===== src/rtl/sw_frame_responder.sv =====
// Switch-side frame consumer: pops request frames from the per-switch FIFO,
// executes them against a local register bank and returns a tagged response.
module sw_frame_responder #(
    parameter int W_WIDTH     = 8,
    parameter int FRAME_WIDTH = 32,
    parameter int NUM_REGS    = 32
) (
    input  logic                   clk,
    input  logic                   rst_n,
    input  logic                   fifo_empty,
    output logic                   fifo_rd_en,
    input  logic [FRAME_WIDTH-1:0] fifo_data,
    output logic                   resp_valid,
    input  logic                   resp_ready,
    output logic [7:0]             resp_op_id,
    output logic                   resp_wr_rd,
    output logic [W_WIDTH-1:0]     resp_data,
    output logic                   resp_err,
    output logic                   busy,
    output logic [7:0]             err_cnt
);

    localparam int AW = (NUM_REGS > 1) ? $clog2(NUM_REGS) : 1;

    typedef enum logic [2:0] {
        IDLE = 3'd0,
        POP  = 3'd1,
        CAP  = 3'd2,
        EXEC = 3'd3,
        RESP = 3'd4
    } state_t;

    state_t                   state_r;
    state_t                   state_s;
    logic [FRAME_WIDTH-1:0]   frame_r;
    logic [W_WIDTH-1:0]       regs_r [NUM_REGS];
    logic [7:0]               resp_op_id_r;
    logic                     resp_wr_rd_r;
    logic [W_WIDTH-1:0]       resp_data_r;
    logic                     resp_err_r;
    logic [7:0]               err_cnt_r;

    logic [4:0]               addr_s;
    logic [AW-1:0]            idx_s;
    logic                     wr_rd_s;
    logic [W_WIDTH-1:0]       wdata_s;
    logic                     err_s;
    logic [W_WIDTH-1:0]       rdata_s;

    // Reserved bits must be clear and the address must hit an implemented register.
    function automatic logic frame_illegal(input logic [FRAME_WIDTH-1:0] f);
        logic [4:0] a;
        a = f[21:17];
        return (int'(a) >= NUM_REGS) || (f[FRAME_WIDTH-1:22] != '0);
    endfunction

    // Fit the 8-bit frame data field to the register width.
    function automatic logic [W_WIDTH-1:0] fit_wdata(input logic [7:0] b);
        logic [W_WIDTH-1:0] r;
        r = '0;
        for (int i = 0; (i < W_WIDTH) && (i < 8); i++) begin
            r[i] = b[i];
        end
        return r;
    endfunction

    assign addr_s  = frame_r[21:17];
    assign idx_s   = addr_s[AW-1:0];
    assign wr_rd_s = frame_r[16];
    assign wdata_s = fit_wdata(frame_r[15:8]);
    assign err_s   = frame_illegal(frame_r);

    // Read port of the bank; illegal frames return zero.
    always_comb begin
        rdata_s = '0;
        if (!err_s) begin
            rdata_s = regs_r[idx_s];
        end else begin
            rdata_s = '0;
        end
    end

    // Next-state logic for the pop / capture / execute / respond sequence.
    always_comb begin
        state_s = state_r;
        case (state_r)
            IDLE: begin
                if (!fifo_empty) begin
                    state_s = POP;
                end else begin
                    state_s = IDLE;
                end
            end
            POP:  state_s = CAP;
            CAP:  state_s = EXEC;
            EXEC: state_s = RESP;
            RESP: begin
                if (resp_ready) begin
                    state_s = IDLE;
                end else begin
                    state_s = RESP;
                end
            end
            default: state_s = IDLE;
        endcase
    end

    // State register.
    always_ff @(posedge clk or negedge rst_n) begin
        if (!rst_n) begin
            state_r <= IDLE;
        end else begin
            state_r <= state_s;
        end
    end

    // Frame capture, response registers and saturating illegal-frame counter.
    always_ff @(posedge clk or negedge rst_n) begin
        if (!rst_n) begin
            frame_r      <= '0;
            resp_op_id_r <= 8'd0;
            resp_wr_rd_r <= 1'b0;
            resp_data_r  <= '0;
            resp_err_r   <= 1'b0;
            err_cnt_r    <= 8'd0;
        end else begin
            if (state_r == CAP) begin
                frame_r <= fifo_data;
            end
            if (state_r == EXEC) begin
                resp_op_id_r <= frame_r[7:0];
                resp_wr_rd_r <= wr_rd_s;
                resp_err_r   <= err_s;
                if (err_s) begin
                    resp_data_r <= '0;
                    if (err_cnt_r != 8'hFF) begin
                        err_cnt_r <= err_cnt_r + 8'd1;
                    end
                end else if (wr_rd_s) begin
                    resp_data_r <= wdata_s;
                end else begin
                    resp_data_r <= rdata_s;
                end
            end
        end
    end

    // Register bank; written only by a legal write in EXEC.
    always_ff @(posedge clk or negedge rst_n) begin
        if (!rst_n) begin
            for (int i = 0; i < NUM_REGS; i++) begin
                regs_r[i] <= '0;
            end
        end else begin
            if ((state_r == EXEC) && wr_rd_s && !err_s) begin
                regs_r[idx_s] <= wdata_s;
            end
        end
    end

    assign fifo_rd_en = (state_r == POP);
    assign resp_valid = (state_r == RESP);
    assign busy       = (state_r != IDLE);
    assign resp_op_id = resp_op_id_r;
    assign resp_wr_rd = resp_wr_rd_r;
    assign resp_data  = resp_data_r;
    assign resp_err   = resp_err_r;
    assign err_cnt    = err_cnt_r;

endmodule


===== config.mk =====
export PLATFORM = asap7
export DESIGN_NAME = sw_frame_responder
export DESIGN_NICKNAME = d
export VERILOG_FILES = /design/src/rtl/sw_frame_responder.sv
export SDC_FILE = /design/constraint.sdc
export NUM_CORES = 1
export LEC_CHECK = 0
export BUFFER_PORTS_ARGS = -buffer_cell BUFx4_ASAP7_75t_R
export CORE_MARGIN = 1
export CORE_UTILIZATION = 40
export CORNER = WC
export DETAILED_ROUTE_END_ITERATION = 10
export GPL_TIMING_DRIVEN = 0
export SETUP_SLACK_MARGIN = 2.0
export SKIP_LAST_GASP = 1
export SYNTH_ARGS = -nofsm -noshare
export SYNTH_HDL_FRONTEND = slang
export SYNTH_SLANG_ARGS = --single-unit

===== constraint.sdc =====
# times in ps, capacitances in fF
create_clock -name clk -period 1195 [get_ports clk]
set_input_delay 239 -clock clk [delete_from_list [all_inputs] [get_ports clk]]
set_output_delay 239 -clock clk [all_outputs]
set_load 0.5 [all_outputs]

# Yosys cells after proc, flatten, opt, wreduce, memory -nomap -nowiden
# Index checks and enable logic that the tools add are counted.
# classes
add_sub_neg,1
order_cmp,2
n_eq_ne,5
mux,11
n_bitwise,1
reduce_logical,8
# ops
op,n
bitwise mux 256 bit,1
binary-select mux 8 bit (select 5 bit),1
demux 8 bit (select 5 bit),1
two-way mux 8 bit,5
case mux 3 bit (5 select lines),1
nonzero test 10 bit,1
adder 8 x 1 -> 8 bit (second input constant),1
inequality test 8 bit (second input constant),1
== test 3 x 2 -> 1 bit (second input constant),2
>= comparator 6 bit (second input constant),1
< comparator 6 x 1 -> 1 bit (second input constant),1
NOT 5 -> 6 bit,1
== test 3 x 1 -> 1 bit (second input constant),1
== test 3 bit (second input constant),1
logical AND 1 bit,3
logical NOT 3 bit,1
two-way mux 3 bit,1
AND reduction 3 bit,1
nonzero test 3 bit,1
logical NOT 1 bit,1
two-way mux 1 bit,1
# totals
reg_bits,317
input_bits,36
output_inout_bits,29
word_cells,67

# Depth between registers and ports, before layout
# Gate-level depths: netlist of the first run.
# logic_depth
word_depth,6
mapped_depth,8
depth_no_buf,5

# Worst setup path after synthesis of the first run
# OpenSTA, ideal clock, no wires.
# synth_timing
path_type,flip-flop to flip-flop
startpoint,register state_r[2]
endpoint,"register err_cnt_r[5], in the netlist err_cnt[5]"
setup_time_ps,34.2
arrival_time_ps,420.6
slack_ps,740.2
path_stages_with_launch,6
synth_period_minus_slack_ps,454.8
path_cell_list,DFFASRHQNx1 INVx1 OR3x1 OR4x1 OR5x1 XNOR2x2
# synth_between
elab_chain_cells,2
# synth_rtl
element,line,source
start: declaration,33,state_t state_r;
start signal: assignment,113,state_r <= state_s;
== test 3 x 2 -> 1 bit,130,if (state_r == EXEC) begin
AND reduction 3 bit (no line),-,
end signal: assignment,137,err_cnt_r <= err_cnt_r + 8'd1;
end: declaration,41,logic [7:0] err_cnt_r;
# Every way passes these cells.
# A chain may end at the register's enable or synchronous reset.

# Worst setup path in the final report of the first run
# layout_timing
startpoint,register state_r[2]
endpoint,output port resp_valid
# layout_between
elab_chain_cells,1
# layout_rtl
element,line,source
== test 3 bit,162,assign resp_valid = (state_r == RESP);
end: declaration,13,"output logic resp_valid,"
# Every way passes these cells.

==> metrics.cfg, run 1 <==
[outcome]
status = finished clean

[sta]
rsz0062_at_grt = no
fmax_ghz = 1.61
skew_ps = 15.9
worst_pin_slew_ps = 211
relSlewSlack_pct = 34.2
finalSetupViolCount = 0
period_minus_slack_ps = 619
slew_violations = 0
period_share_pct = 51.8
hold_violations = 0
tns_ps = 0

[logic_synthesis]
syn_area_per_cell_sq_um = 0.141
seq_area_frac_synth_pct = 47.4
yosys_register_bits = 317
synth_cell_types = 29
syn_inst = 1798
ys_warn_count = 1
netlist_area_sq_um = 254

[detailed_routing]
detail-route-antenna-nets = 0
m4_length_um = 663
vias = 17700
wl_m2_um = 2450
wire_per_inst_um = 2.62
drtIter0Drc = 384
dr_wl_m3_um = 3190
drc = 0
firstDrtPassIters = 4
viasPerCell = 7.22
drt_wl_total_um = 6410

[die]
start_util_pct = 40.6
rows = 92
die_h_um = 27.2
dieWidth_um = 27.2
io_pins = 65
core_sq_um = 624
dieArea_sq_um = 739

[final_layout]
antenna_cells = 0
fin_area_sq_um = 291
syn2layout_area_growth_pct = 14.7
layout_commonest_cell = NAND2x1
drive_above_1_share_pct = 28.8
layout.nets = 2240
n_fill_cell = 3201
mostFrequentLayoutCells = 381 x NAND2x1, 317 x DFFASRHQNx1, 317 x TIEHIx1

[global_route]
track_usage_pct = 10.4
grt_pass1_vias = 15600
grt_pass1_wl_um = 9470
grt_start_max_net_pins = 88
overflow = 0

[power_and_ir_drop]
p_seq_share_pct = 25.8
power_leakage_nw = 3190
p_clk_share_pct = 26.8
peakVddDrop_v = 0.00118
p_sw_uw = 336
p_comb_share_pct = 47.4
p_sw_share_pct = 44.6
internal-power_uw = 414
p_per_area_nw_per_um2 = 2590

[clocking]
htreeDepth = 1
numCtsBuffers = 21
cts_tree = built
cts.repair.resized = 0
ctsHoldBuffers = 0
clk_latency_ps = 136
cts_setup_buffers = 0
clkTransAtPathRegs_ps = 24
cts_sinks = 317
root_buffer = BUFx8
clockBufferDepth = 3

[setup_path]
required_ps = 956
crit_type = register to primary output
endpoint_kind = primary output
startpoint_type = register
crit_arrival_ps = 380
cp_max_fo = 6

[placed_design]
placed_cell_area_sq_um = 282
routabilityCongestion = 0.598
io_buffers = 64
hpwl_um = 4690

[run]
maxCapViolCount = 0

[hold_path]
hp-class = register to register

[power groups by stage]
stage | clock, mW | sequential, mW | combinational, mW
4_1_cts | 0.204 | 0.194 | 0.355
6_report | 0.202 | 0.194 | 0.357
2_1_floorplan | 0 | 0.196 | 0.263
3_3_place_gp | 0 | 0.198 | 0.351
3_5_place_dp | 0 | 0.198 | 0.354
5_1_grt | 0.212 | 0.195 | 0.372
[cells in the mapped netlist, drive strengths merged]
master | n | area [sq um]
XNOR2 | 5 | 0.802
OA21 | 282 | 28.8
NAND2 | 381 | 33.3
INV | 300 | 13.1
OR2 | 3 | 0.262
AO32 | 32 | 3.73
NOR2 | 79 | 6.91
OR4 | 9 | 0.919
AND5 | 33 | 9.62
AND3 | 12 | 1.05
BUF | 131 | 12.4
AOI21 | 1 | 0.117
AND2 | 8 | 0.700
OR3 | 4 | 0.350
DFFASRHQN | 317 | 120
AOI22 | 1 | 0.146
AND4 | 15 | 1.55
OA211 | 64 | 7.46
OA31 | 8 | 1.75
OR5 | 12 | 1.40
TIEHI | 1 | 0.0437
OAI21 | 2 | 0.233
AO21 | 96 | 8.40
NOR3 | 2 | 0.321
[area by class of cell]
type	count	area (sq um)	share of cell area, %
flip-flops and latches	317	120	41.3
multi-input cells	1049	108	37.1
tie cells	317	13.9	4.77
inverters	300	13.1	4.51
plain buffers	131	12.4	4.26
clock buffers	35	8.30	2.85
repair buffers	67	8.00	2.75
well taps	231	6.74	2.32
clock inverters	3	0.321	0.110
[path summary, 6_finish.rpt]
path,slack (ps),cells past startpoint,endpoint,start
hold / removal,85,1,resp_err,resp_err
setup / recovery,576,3,resp_valid,state_r[2]
max in group asynchronous,834,3,regs_r[169],rst_n
setup reg to reg,649,8,resp_data[6],frame_r[18]
hold reg to reg,85,1,resp_err,resp_err
min in group asynchronous,98,1,err_cnt[7],rst_n
[sequential cells by signal (all words and copies together), names as in the netlist]
name,cells
err_cnt,8
frame_r,32
regs_r,256
resp_data,8
resp_err,1
resp_op_id,8
resp_wr_rd,1
state_r,3
[critical path: stages, from the launching register on]
cell and delay, ps:
DFFASRHQNx1 124, INVx1 34, AND3x1 48, BUFx4 39
[cells by family (layout without fill, tap and decap cells)]
| family | after synthesis | count (layout) | synth area share [%] |
|---|---|---|---|
| other | 1 | 317 | 0.0173 |
| flip-flops | 317 | 317 | 47.4 |
| AND/OR/NAND/NOR | 558 | 558 | 22.2 |
| buffers and inverters | 431 | 536 | 10.1 |
| XOR/XNOR | 5 | 5 | 0.316 |
| AO/OA/AOI/OAI | 486 | 486 | 20.0 |
[metal layers]
layer	share of wire [%]	GRT usage, %
M4	10	2.55
M5	1.6	1.17
M2	38	25.3
M7	0	0
M3	50	21.5
M6	0	0
[per-stage QoR]
step	setup WS (ps)	power [mW]	utilization (%)	std cells	hold slack, ps
2_1_floorplan	740	0.460	-	2114	80.6
3_3_place_gp	398	0.549	45.0	2409	84.4
3_5_place_dp	668	0.552	45.2	2412	85.6
4_1_cts	572	0.753	46.6	2450	86.4
5_1_grt	558	0.779	46.6	2450	91.1
6_report	576	0.753	46.6	2450	85.0
Power figures use the tool's default switching activity.
==> inputs of run 2 (changes only) <==
Clock period 1195 ps to 640 ps, I/O delays scaled along.
==> run 2 against run 1 <==
  * Register-to-register slack got worse by 550 ps
  * Sequential share of layout area is essentially flat
  * Design area is essentially flat
  * Sequential cell count unchanged
  * Sequential power rose by 87%
  * Largest cell class unchanged
==> metrics.cfg, run 2 (same netlist as run 1, synthesis figures left out) <==
[global_route]
grt_use_m3_pct = 21.5  ; unchanged
top_usage_layer = M2
use_m2_pct = 25.3  ; unchanged
grt_pass1_vias = 15600  ; +0.051%
grt_util_m4_pct = 2.55  ; unchanged
track_usage_pct = 10.4  ; unchanged
grt_start_max_net_pins = 88  ; unchanged
grt_pass1_wl_um = 9470  ; unchanged
overflow = 0  ; unchanged

[run]
maxCapViolCount = 0  ; unchanged

[sta]
hold_violations = 0  ; unchanged
relSlewSlack_pct = 31.3  ; -2.8 points
rsz0062_at_grt = no
finalSetupViolCount = 0  ; unchanged
skew_ps = 16.0  ; +0.0919 ps
period_share_pct = 84.9
worst_pin_slew_ps = 220  ; +9.10 ps
setup_slack_ps = 96.7  ; -479 ps
period_minus_slack_ps = 543
slew_violations = 0  ; unchanged
fmax_ghz = 1.84
fin_hold_ws_ps = 10.1  ; -74.9 ps

[setup_path]
endpoint_kind = register
required_ps = 735  ; -221 ps
r2r_setup_slack_ps = 97  ; -552 ps
crit_arrival_ps = 639  ; +258 ps
cp_max_fo = 10  ; +4
crit_type = register to register
startpoint_type = register

[clocking]
clkTransAtPathRegs_ps = 24  ; about the same
cts.repair.resized = 0  ; unchanged
cts_sinks = 317  ; unchanged
cts_tree = built
numCtsBuffers = 21  ; unchanged
clk_latency_ps = 136  ; about the same
clockBufferDepth = 3  ; unchanged
htreeDepth = 1  ; unchanged
ctsHoldBuffers = 1  ; +1
cts_setup_buffers = 0  ; unchanged
root_buffer = BUFx8

[power_and_ir_drop]
power_mw = 1.40  ; +86%
p_per_area_nw_per_um2 = 4830  ; +86%
power_leakage_nw = 3190  ; about the same
peakVddDrop_v = 0.00221  ; +87%

[detailed_routing]
wire_per_inst_um = 2.61  ; about the same
firstDrtPassIters = 4  ; unchanged
viasPerCell = 7.19  ; -0.45%
drc = 0  ; unchanged
detail-route-antenna-nets = 0  ; unchanged
drtIter0Drc = 412  ; +7.3%
vias = 17600  ; -0.41%
drt_wl_total_um = 6410  ; about the same

[final_layout]
reg_top3 = regs_r x256, frame_r x32
antenna_cells = 0  ; unchanged
n_fill_cell = 3203  ; +0.062%
multi_input_comb_area_sq_um = 108  ; unchanged
fin_area_sq_um = 291  ; about the same
top_register = regs_r
seq_area_sq_um = 120  ; unchanged
mostFrequentLayoutCells = 381 x NAND2x1, 317 x DFFASRHQNx1, 317 x TIEHIx1
utilization_pct = 46.6  ; about the same
layout.nets = 2241  ; +0.045%
syn2layout_area_growth_pct = 14.7  ; about the same
largest_register_ffs = 256  ; unchanged
drive_above_1_share_pct = 28.9  ; +0.032 points
layout_commonest_cell = NAND2x1

[outcome]
status = finished clean

[die]
dieWidth_um = 27.2  ; unchanged
core_sq_um = 624  ; unchanged
rows = 92  ; unchanged
start_util_pct = 40.6  ; unchanged
dieArea_sq_um = 739  ; unchanged
die_h_um = 27.2  ; unchanged
io_pins = 65  ; unchanged

[hold_path]
hp-class = input port to register

[placed_design]
routabilityCongestion = 0.598  ; unchanged
placed_cell_area_sq_um = 282  ; unchanged
io_buffers = 64  ; unchanged
hpwl_um = 4690  ; unchanged
dp_slack_ps = 113  ; -555 ps

-- run 2: cell count changes in the layout (fill, tap and decap cells not counted), sizes merged --
cell	delta
BUF	+1
-- run 2: per-stage QoR --
step                TNS [ps]  std cells
global placement       -8199       2409
CTS                        0       2451
global route               0       2451
floorplan                  0       2114
detailed placement         0       2412
finish                     0       2451
-- run 2: worst max-delay path, stage by stage, from the launching register on --
cell	delay [ps]
DFFASRHQNx1	82
BUFx2	52
BUFx3	58
BUFx2	69
BUFx2	80
AO21x1	40
AO21x1	28
OA21x2	44
OA31x2	48
-- run 2: worst paths after layout --
path,cells after the start,startpoint,to
max,8,frame_r[18],resp_data[6]
min,2,fifo_empty,state_r[0]
max reg2reg,8,frame_r[18],resp_data[6]
min reg2reg,1,resp_err,resp_err
max in group asynchronous,4,rst_n,regs_r[169]
min in group asynchronous,2,rst_n,err_cnt[7]
-- run 2: per-layer routing --
metal,vias up,wire [um]
M4,100,673
M2,10200,2430
M5,0,109
M7,-,0
M1,6296,-
M6,0,0
M3,1051,3190
-- run 2: report_power, final --
part	switching, mW	internal (mW)	leakage (nW)
Clock	0.166	0.211	179
Sequential	0.0205	0.341	597
Combinational	0.441	0.222	2410
Total	0.627	0.774	3190
-- run 2: area by class of cell --
class | count | area share, %
well taps | 231 | 2.32
tie cells | 317 | 4.77
inverters | 300 | 4.51
plain buffers | 131 | 4.26
clock buffers | 35 | 2.85
flip-flops and latches | 317 | 41.3
repair buffers | 68 | 2.78
multi-input cells | 1049 | 37.1
clock inverters | 3 | 0.110
==> inputs of run 3 (changes only) <==
Settings changed: ABC_AREA set to 1.
Clock period 640 ps to 543 ps, I/O delays scaled along.
==> run 3 against run 2 <==
  * Critical endpoint is now resp_data[2]
  * Largest cell class is now multi-input gates
  * Power up 38%
  * Register-to-register slack worse by 87 ps
  * Design area up 27%
  * Clock-buffer cell count down 4
  * Maximum frequency up 1.8%
==> metrics.cfg, run 3 <==
[clocking]
clk_latency_ps = 134  ; -2 ps
cts_tree = built
root_buffer = BUFx8
htreeDepth = 1  ; unchanged
cts_sinks = 317  ; unchanged
numCtsBuffers = 20  ; -4.8%
clkTransAtPathRegs_ps = 24  ; about the same
clockBufferDepth = 3  ; unchanged

[setup_path]
r2r_start = frame_r[18]
worstPathBufferInverterCount = 3  ; -1
path_cells = BUFx3, BUFx2, BUFx2, AOI21x1, OAI21x1, NAND3x1, NOR3x1, OAI21x1
max_stage_delay_ps = 88  ; +7 ps
crit_type = register to register
startpoint_type = register
cp_max_fo = 10  ; unchanged
reg2reg_depth = 8  ; unchanged
crit_family = buffers and inverters
r2r-end = resp_data[2]
r2r_setup_slack_ps = 9  ; -87 ps
crit_arrival_ps = 638  ; about the same
crit_slowest_cell = BUFx2
endpoint_kind = register
required_ps = 648  ; -88 ps

[power_and_ir_drop]
p_comb_share_pct = 55.6  ; +8.2 points
p_seq_share_pct = 22.2  ; -3.6 points
p_sw_mw = 1.05  ; +67%
power_leakage_nw = 4140  ; +30%
p_clk_share_pct = 22.2  ; -4.6 points
p_per_area_nw_per_um2 = 5220  ; +8.0%
power_mw = 1.93  ; +38%
peakVddDrop_v = 0.00362  ; +64%
internal-power_uw = 878  ; +13%
p_sw_share_pct = 54.3  ; +9.7 points

[die]
start_util_pct = 40.5  ; -0.16 points
rows = 105  ; +14%
dieWidth_um = 30.7  ; +13%
die_h_um = 30.7  ; +13%
dieArea_sq_um = 940  ; +27%
io_pins = 65  ; unchanged
core_sq_um = 811  ; +30%

[logic_synthesis]
synth_cell_types = 32  ; +10%
syn_area_per_cell_sq_um = 0.149  ; +5.8%
synth.most_common_cell = OAI21x1
synth.top_cell.area_share_pct = 36.6  ; -11 points
ys_warn_count = 1  ; unchanged
netlist_area_sq_um = 329  ; +30%
synth_largest_area_cell = DFFASRHQNx1
ys_top_cells_by_count = 361 x OAI21x1, 317 x DFFASRHQNx1, 309 x INVx1
seq_area_frac_synth_pct = 36.6  ; -11 points
yosys_register_bits = 317  ; unchanged
syn_inst = 2202  ; +22%
synth_ff_type = DFFASRHQNx1
async_flop_share_pct = 100  ; unchanged
yosys-top-cells-area = DFFASRHQNx1 37%, NAND3x1 13%, OAI21x1 13%

[detailed_routing]
firstDrtPassIters = 4  ; unchanged
wire_per_inst_um = 2.74  ; +4.8%
detail-route-antenna-nets = 0  ; unchanged
drtIter0Drc = 385  ; -6.6%
vias = 21100  ; +20%
drt_wl_total_um = 7990  ; +25%
viasPerCell = 7.24  ; +0.74%
drc = 0  ; unchanged

[outcome]
status = finished clean

[global_route]
grt_pass1_wl_um = 11800  ; +24%
track_usage_pct = 10.2  ; -0.11 points
grt_start_max_net_pins = 87  ; -1.1%
grt_pass1_vias = 19200  ; +23%
overflow = 0  ; unchanged

[hold_path]
hp-class = input port to register
min_from = resp_ready
hold_depth = 3  ; +1
min_to = state_r[2]

[final_layout]
layout.nets = 2675  ; +19%
mostFrequentLayoutCells = 361 x OAI21x1, 317 x DFFASRHQNx1, 317 x TIEHIx1
reg_top3 = regs_r x256, frame_r x32
antenna_cells = 0  ; unchanged
largest_register_ffs = 256  ; unchanged
top_register = regs_r
drive_above_1_share_pct = 23.8  ; -5.1 points
layout_commonest_cell = OAI21x1
syn2layout_area_growth_pct = 12.8
fin_area_sq_um = 370  ; +27%
n_fill_cell = 3983  ; +24%

[placed_design]
io_buffers = 64  ; unchanged
placed_cell_area_sq_um = 358  ; +27%
hpwl_um = 5800  ; +24%
routabilityCongestion = 0.608  ; +1.6%

[sta]
hold_violations = 0  ; unchanged
fin_hold_ws_ps = 17.2  ; +7.13 ps
fmax_ghz = 1.87  ; +1.8%
period_minus_slack_ps = 534  ; -9.59 ps
relSlewSlack_pct = 25.8  ; -5.5 points
worst_pin_slew_ps = 237  ; +17.7 ps
finalSetupViolCount = 0  ; unchanged
rsz0062_at_grt = no
slew_violations = 0  ; unchanged
tns_ps = 0  ; unchanged
period_share_pct = 98.3  ; +13 points
skew_ps = 15.0  ; -0.993 ps

[run]
maxCapViolCount = 0  ; unchanged

[run 3: cell types whose count changed after synthesis, sizes merged, moves of 63 or more]
cell / delta
OA211: -63
AOI21: +72
AO21: -87
NAND3: +267
OA21: -250
OAI21: +359
[run 3: layer usage]
layer | vias to the layer above | routed length (um) | track usage (%)
M1 | 7516 | - | -
M2 | 12500 | 3180 | 24.9
M7 | - | 0 | 0
M6 | 0 | 0 | 0
M3 | 984 | 4090 | 21.7
M4 | 84 | 577 | 1.75
M5 | 0 | 136 | 1.33
[run 3: logic make-up (layout without fill, tap and decap cells)]
| group | count (synthesis) | count (layout) | synth area share, % |
|---|---|---|---|
| xor gates and xnor gates | 6 | 6 | 0.293 |
| and+or+nand+nor | 868 | 868 | 34.1 |
| other | 1 | 317 | 0.0133 |
| buffers and inverters | 502 | 637 | 10.9 |
| DFF | 317 | 317 | 36.6 |
| AOI/OAI and AO/OA | 508 | 508 | 18.1 |
[run 3: worst max path at each step]
| stage | start | endpoint | slack [ps] | depth (start not counted) |
|---|---|---|---|---|
| after floorplan | state_r[0] | regs_r[160] | 47 | 9 |
| after global placement | rst_n | regs_r[59] | -145 | 1 |
| after detailed placement | frame_r[17] | regs_r[21] | -55 | 7 |
| after CTS | frame_r[18] | resp_data[4] | 2 | 9 |
| after global routing | frame_r[18] | resp_data[3] | 3 | 8 |
| final | frame_r[18] | resp_data[2] | 9 | 8 |
[run 3: worst reg2reg max path, stage by stage (launching register included)]
cell and delay [ps]:
DFFASRHQNx1 88, BUFx3 50, BUFx2 78, BUFx2 89, AOI21x1 50, OAI21x1 28, NAND3x1 48, NOR3x1 50
OAI21x1 25
[run 3: cell type report]
cell class / instances / area (sq um) / area share [%]
tap: 263 / 7.67 / 2.07
buffer: 179 / 21.2 / 5.71
clock inverter: 5 / 0.437 / 0.118
sequential: 317 / 120 / 32.4
tie: 317 / 13.9 / 3.74
timing repair buffer: 99 / 11.7 / 3.15
clock buffer: 31 / 7.57 / 2.04
multi-input combinational: 1382 / 173 / 46.6
inverter: 323 / 15.2 / 4.10
[run 3: power groups by stage]
stage | registers [mW] | logic, mW | clock network [mW]
2_1_floorplan | 0.433 | 0.780 | 0
3_3_place_gp | 0.438 | 1.04 | 0
3_5_place_dp | 0.439 | 1.05 | 0
4_1_cts | 0.428 | 1.07 | 0.435
5_1_grt | 0.431 | 1.11 | 0.452
6_report | 0.428 | 1.07 | 0.430
[run 3: stage by stage]
stage,util (%),setup WS (ps),instances
after floorplan,-,46.9,2518
after global placement,43.9,-145,2845
after detailed placement,44.2,-55.3,2849
after CTS,45.6,2.04,2916
after global routing,45.7,2.51,2916
final,45.7,9.29,2916
[run 3: repair_timing]
item | in CTS | in global routing
gates cloned | 0 | 0
setup buffers | 28 | 0
gates resized for setup | 21 | 11
endpoints found under the setup margin | 255 | 13
hold buffers | 3 | 0
pin swaps | 9 | 0
hold endpoints to repair | 52 | 0
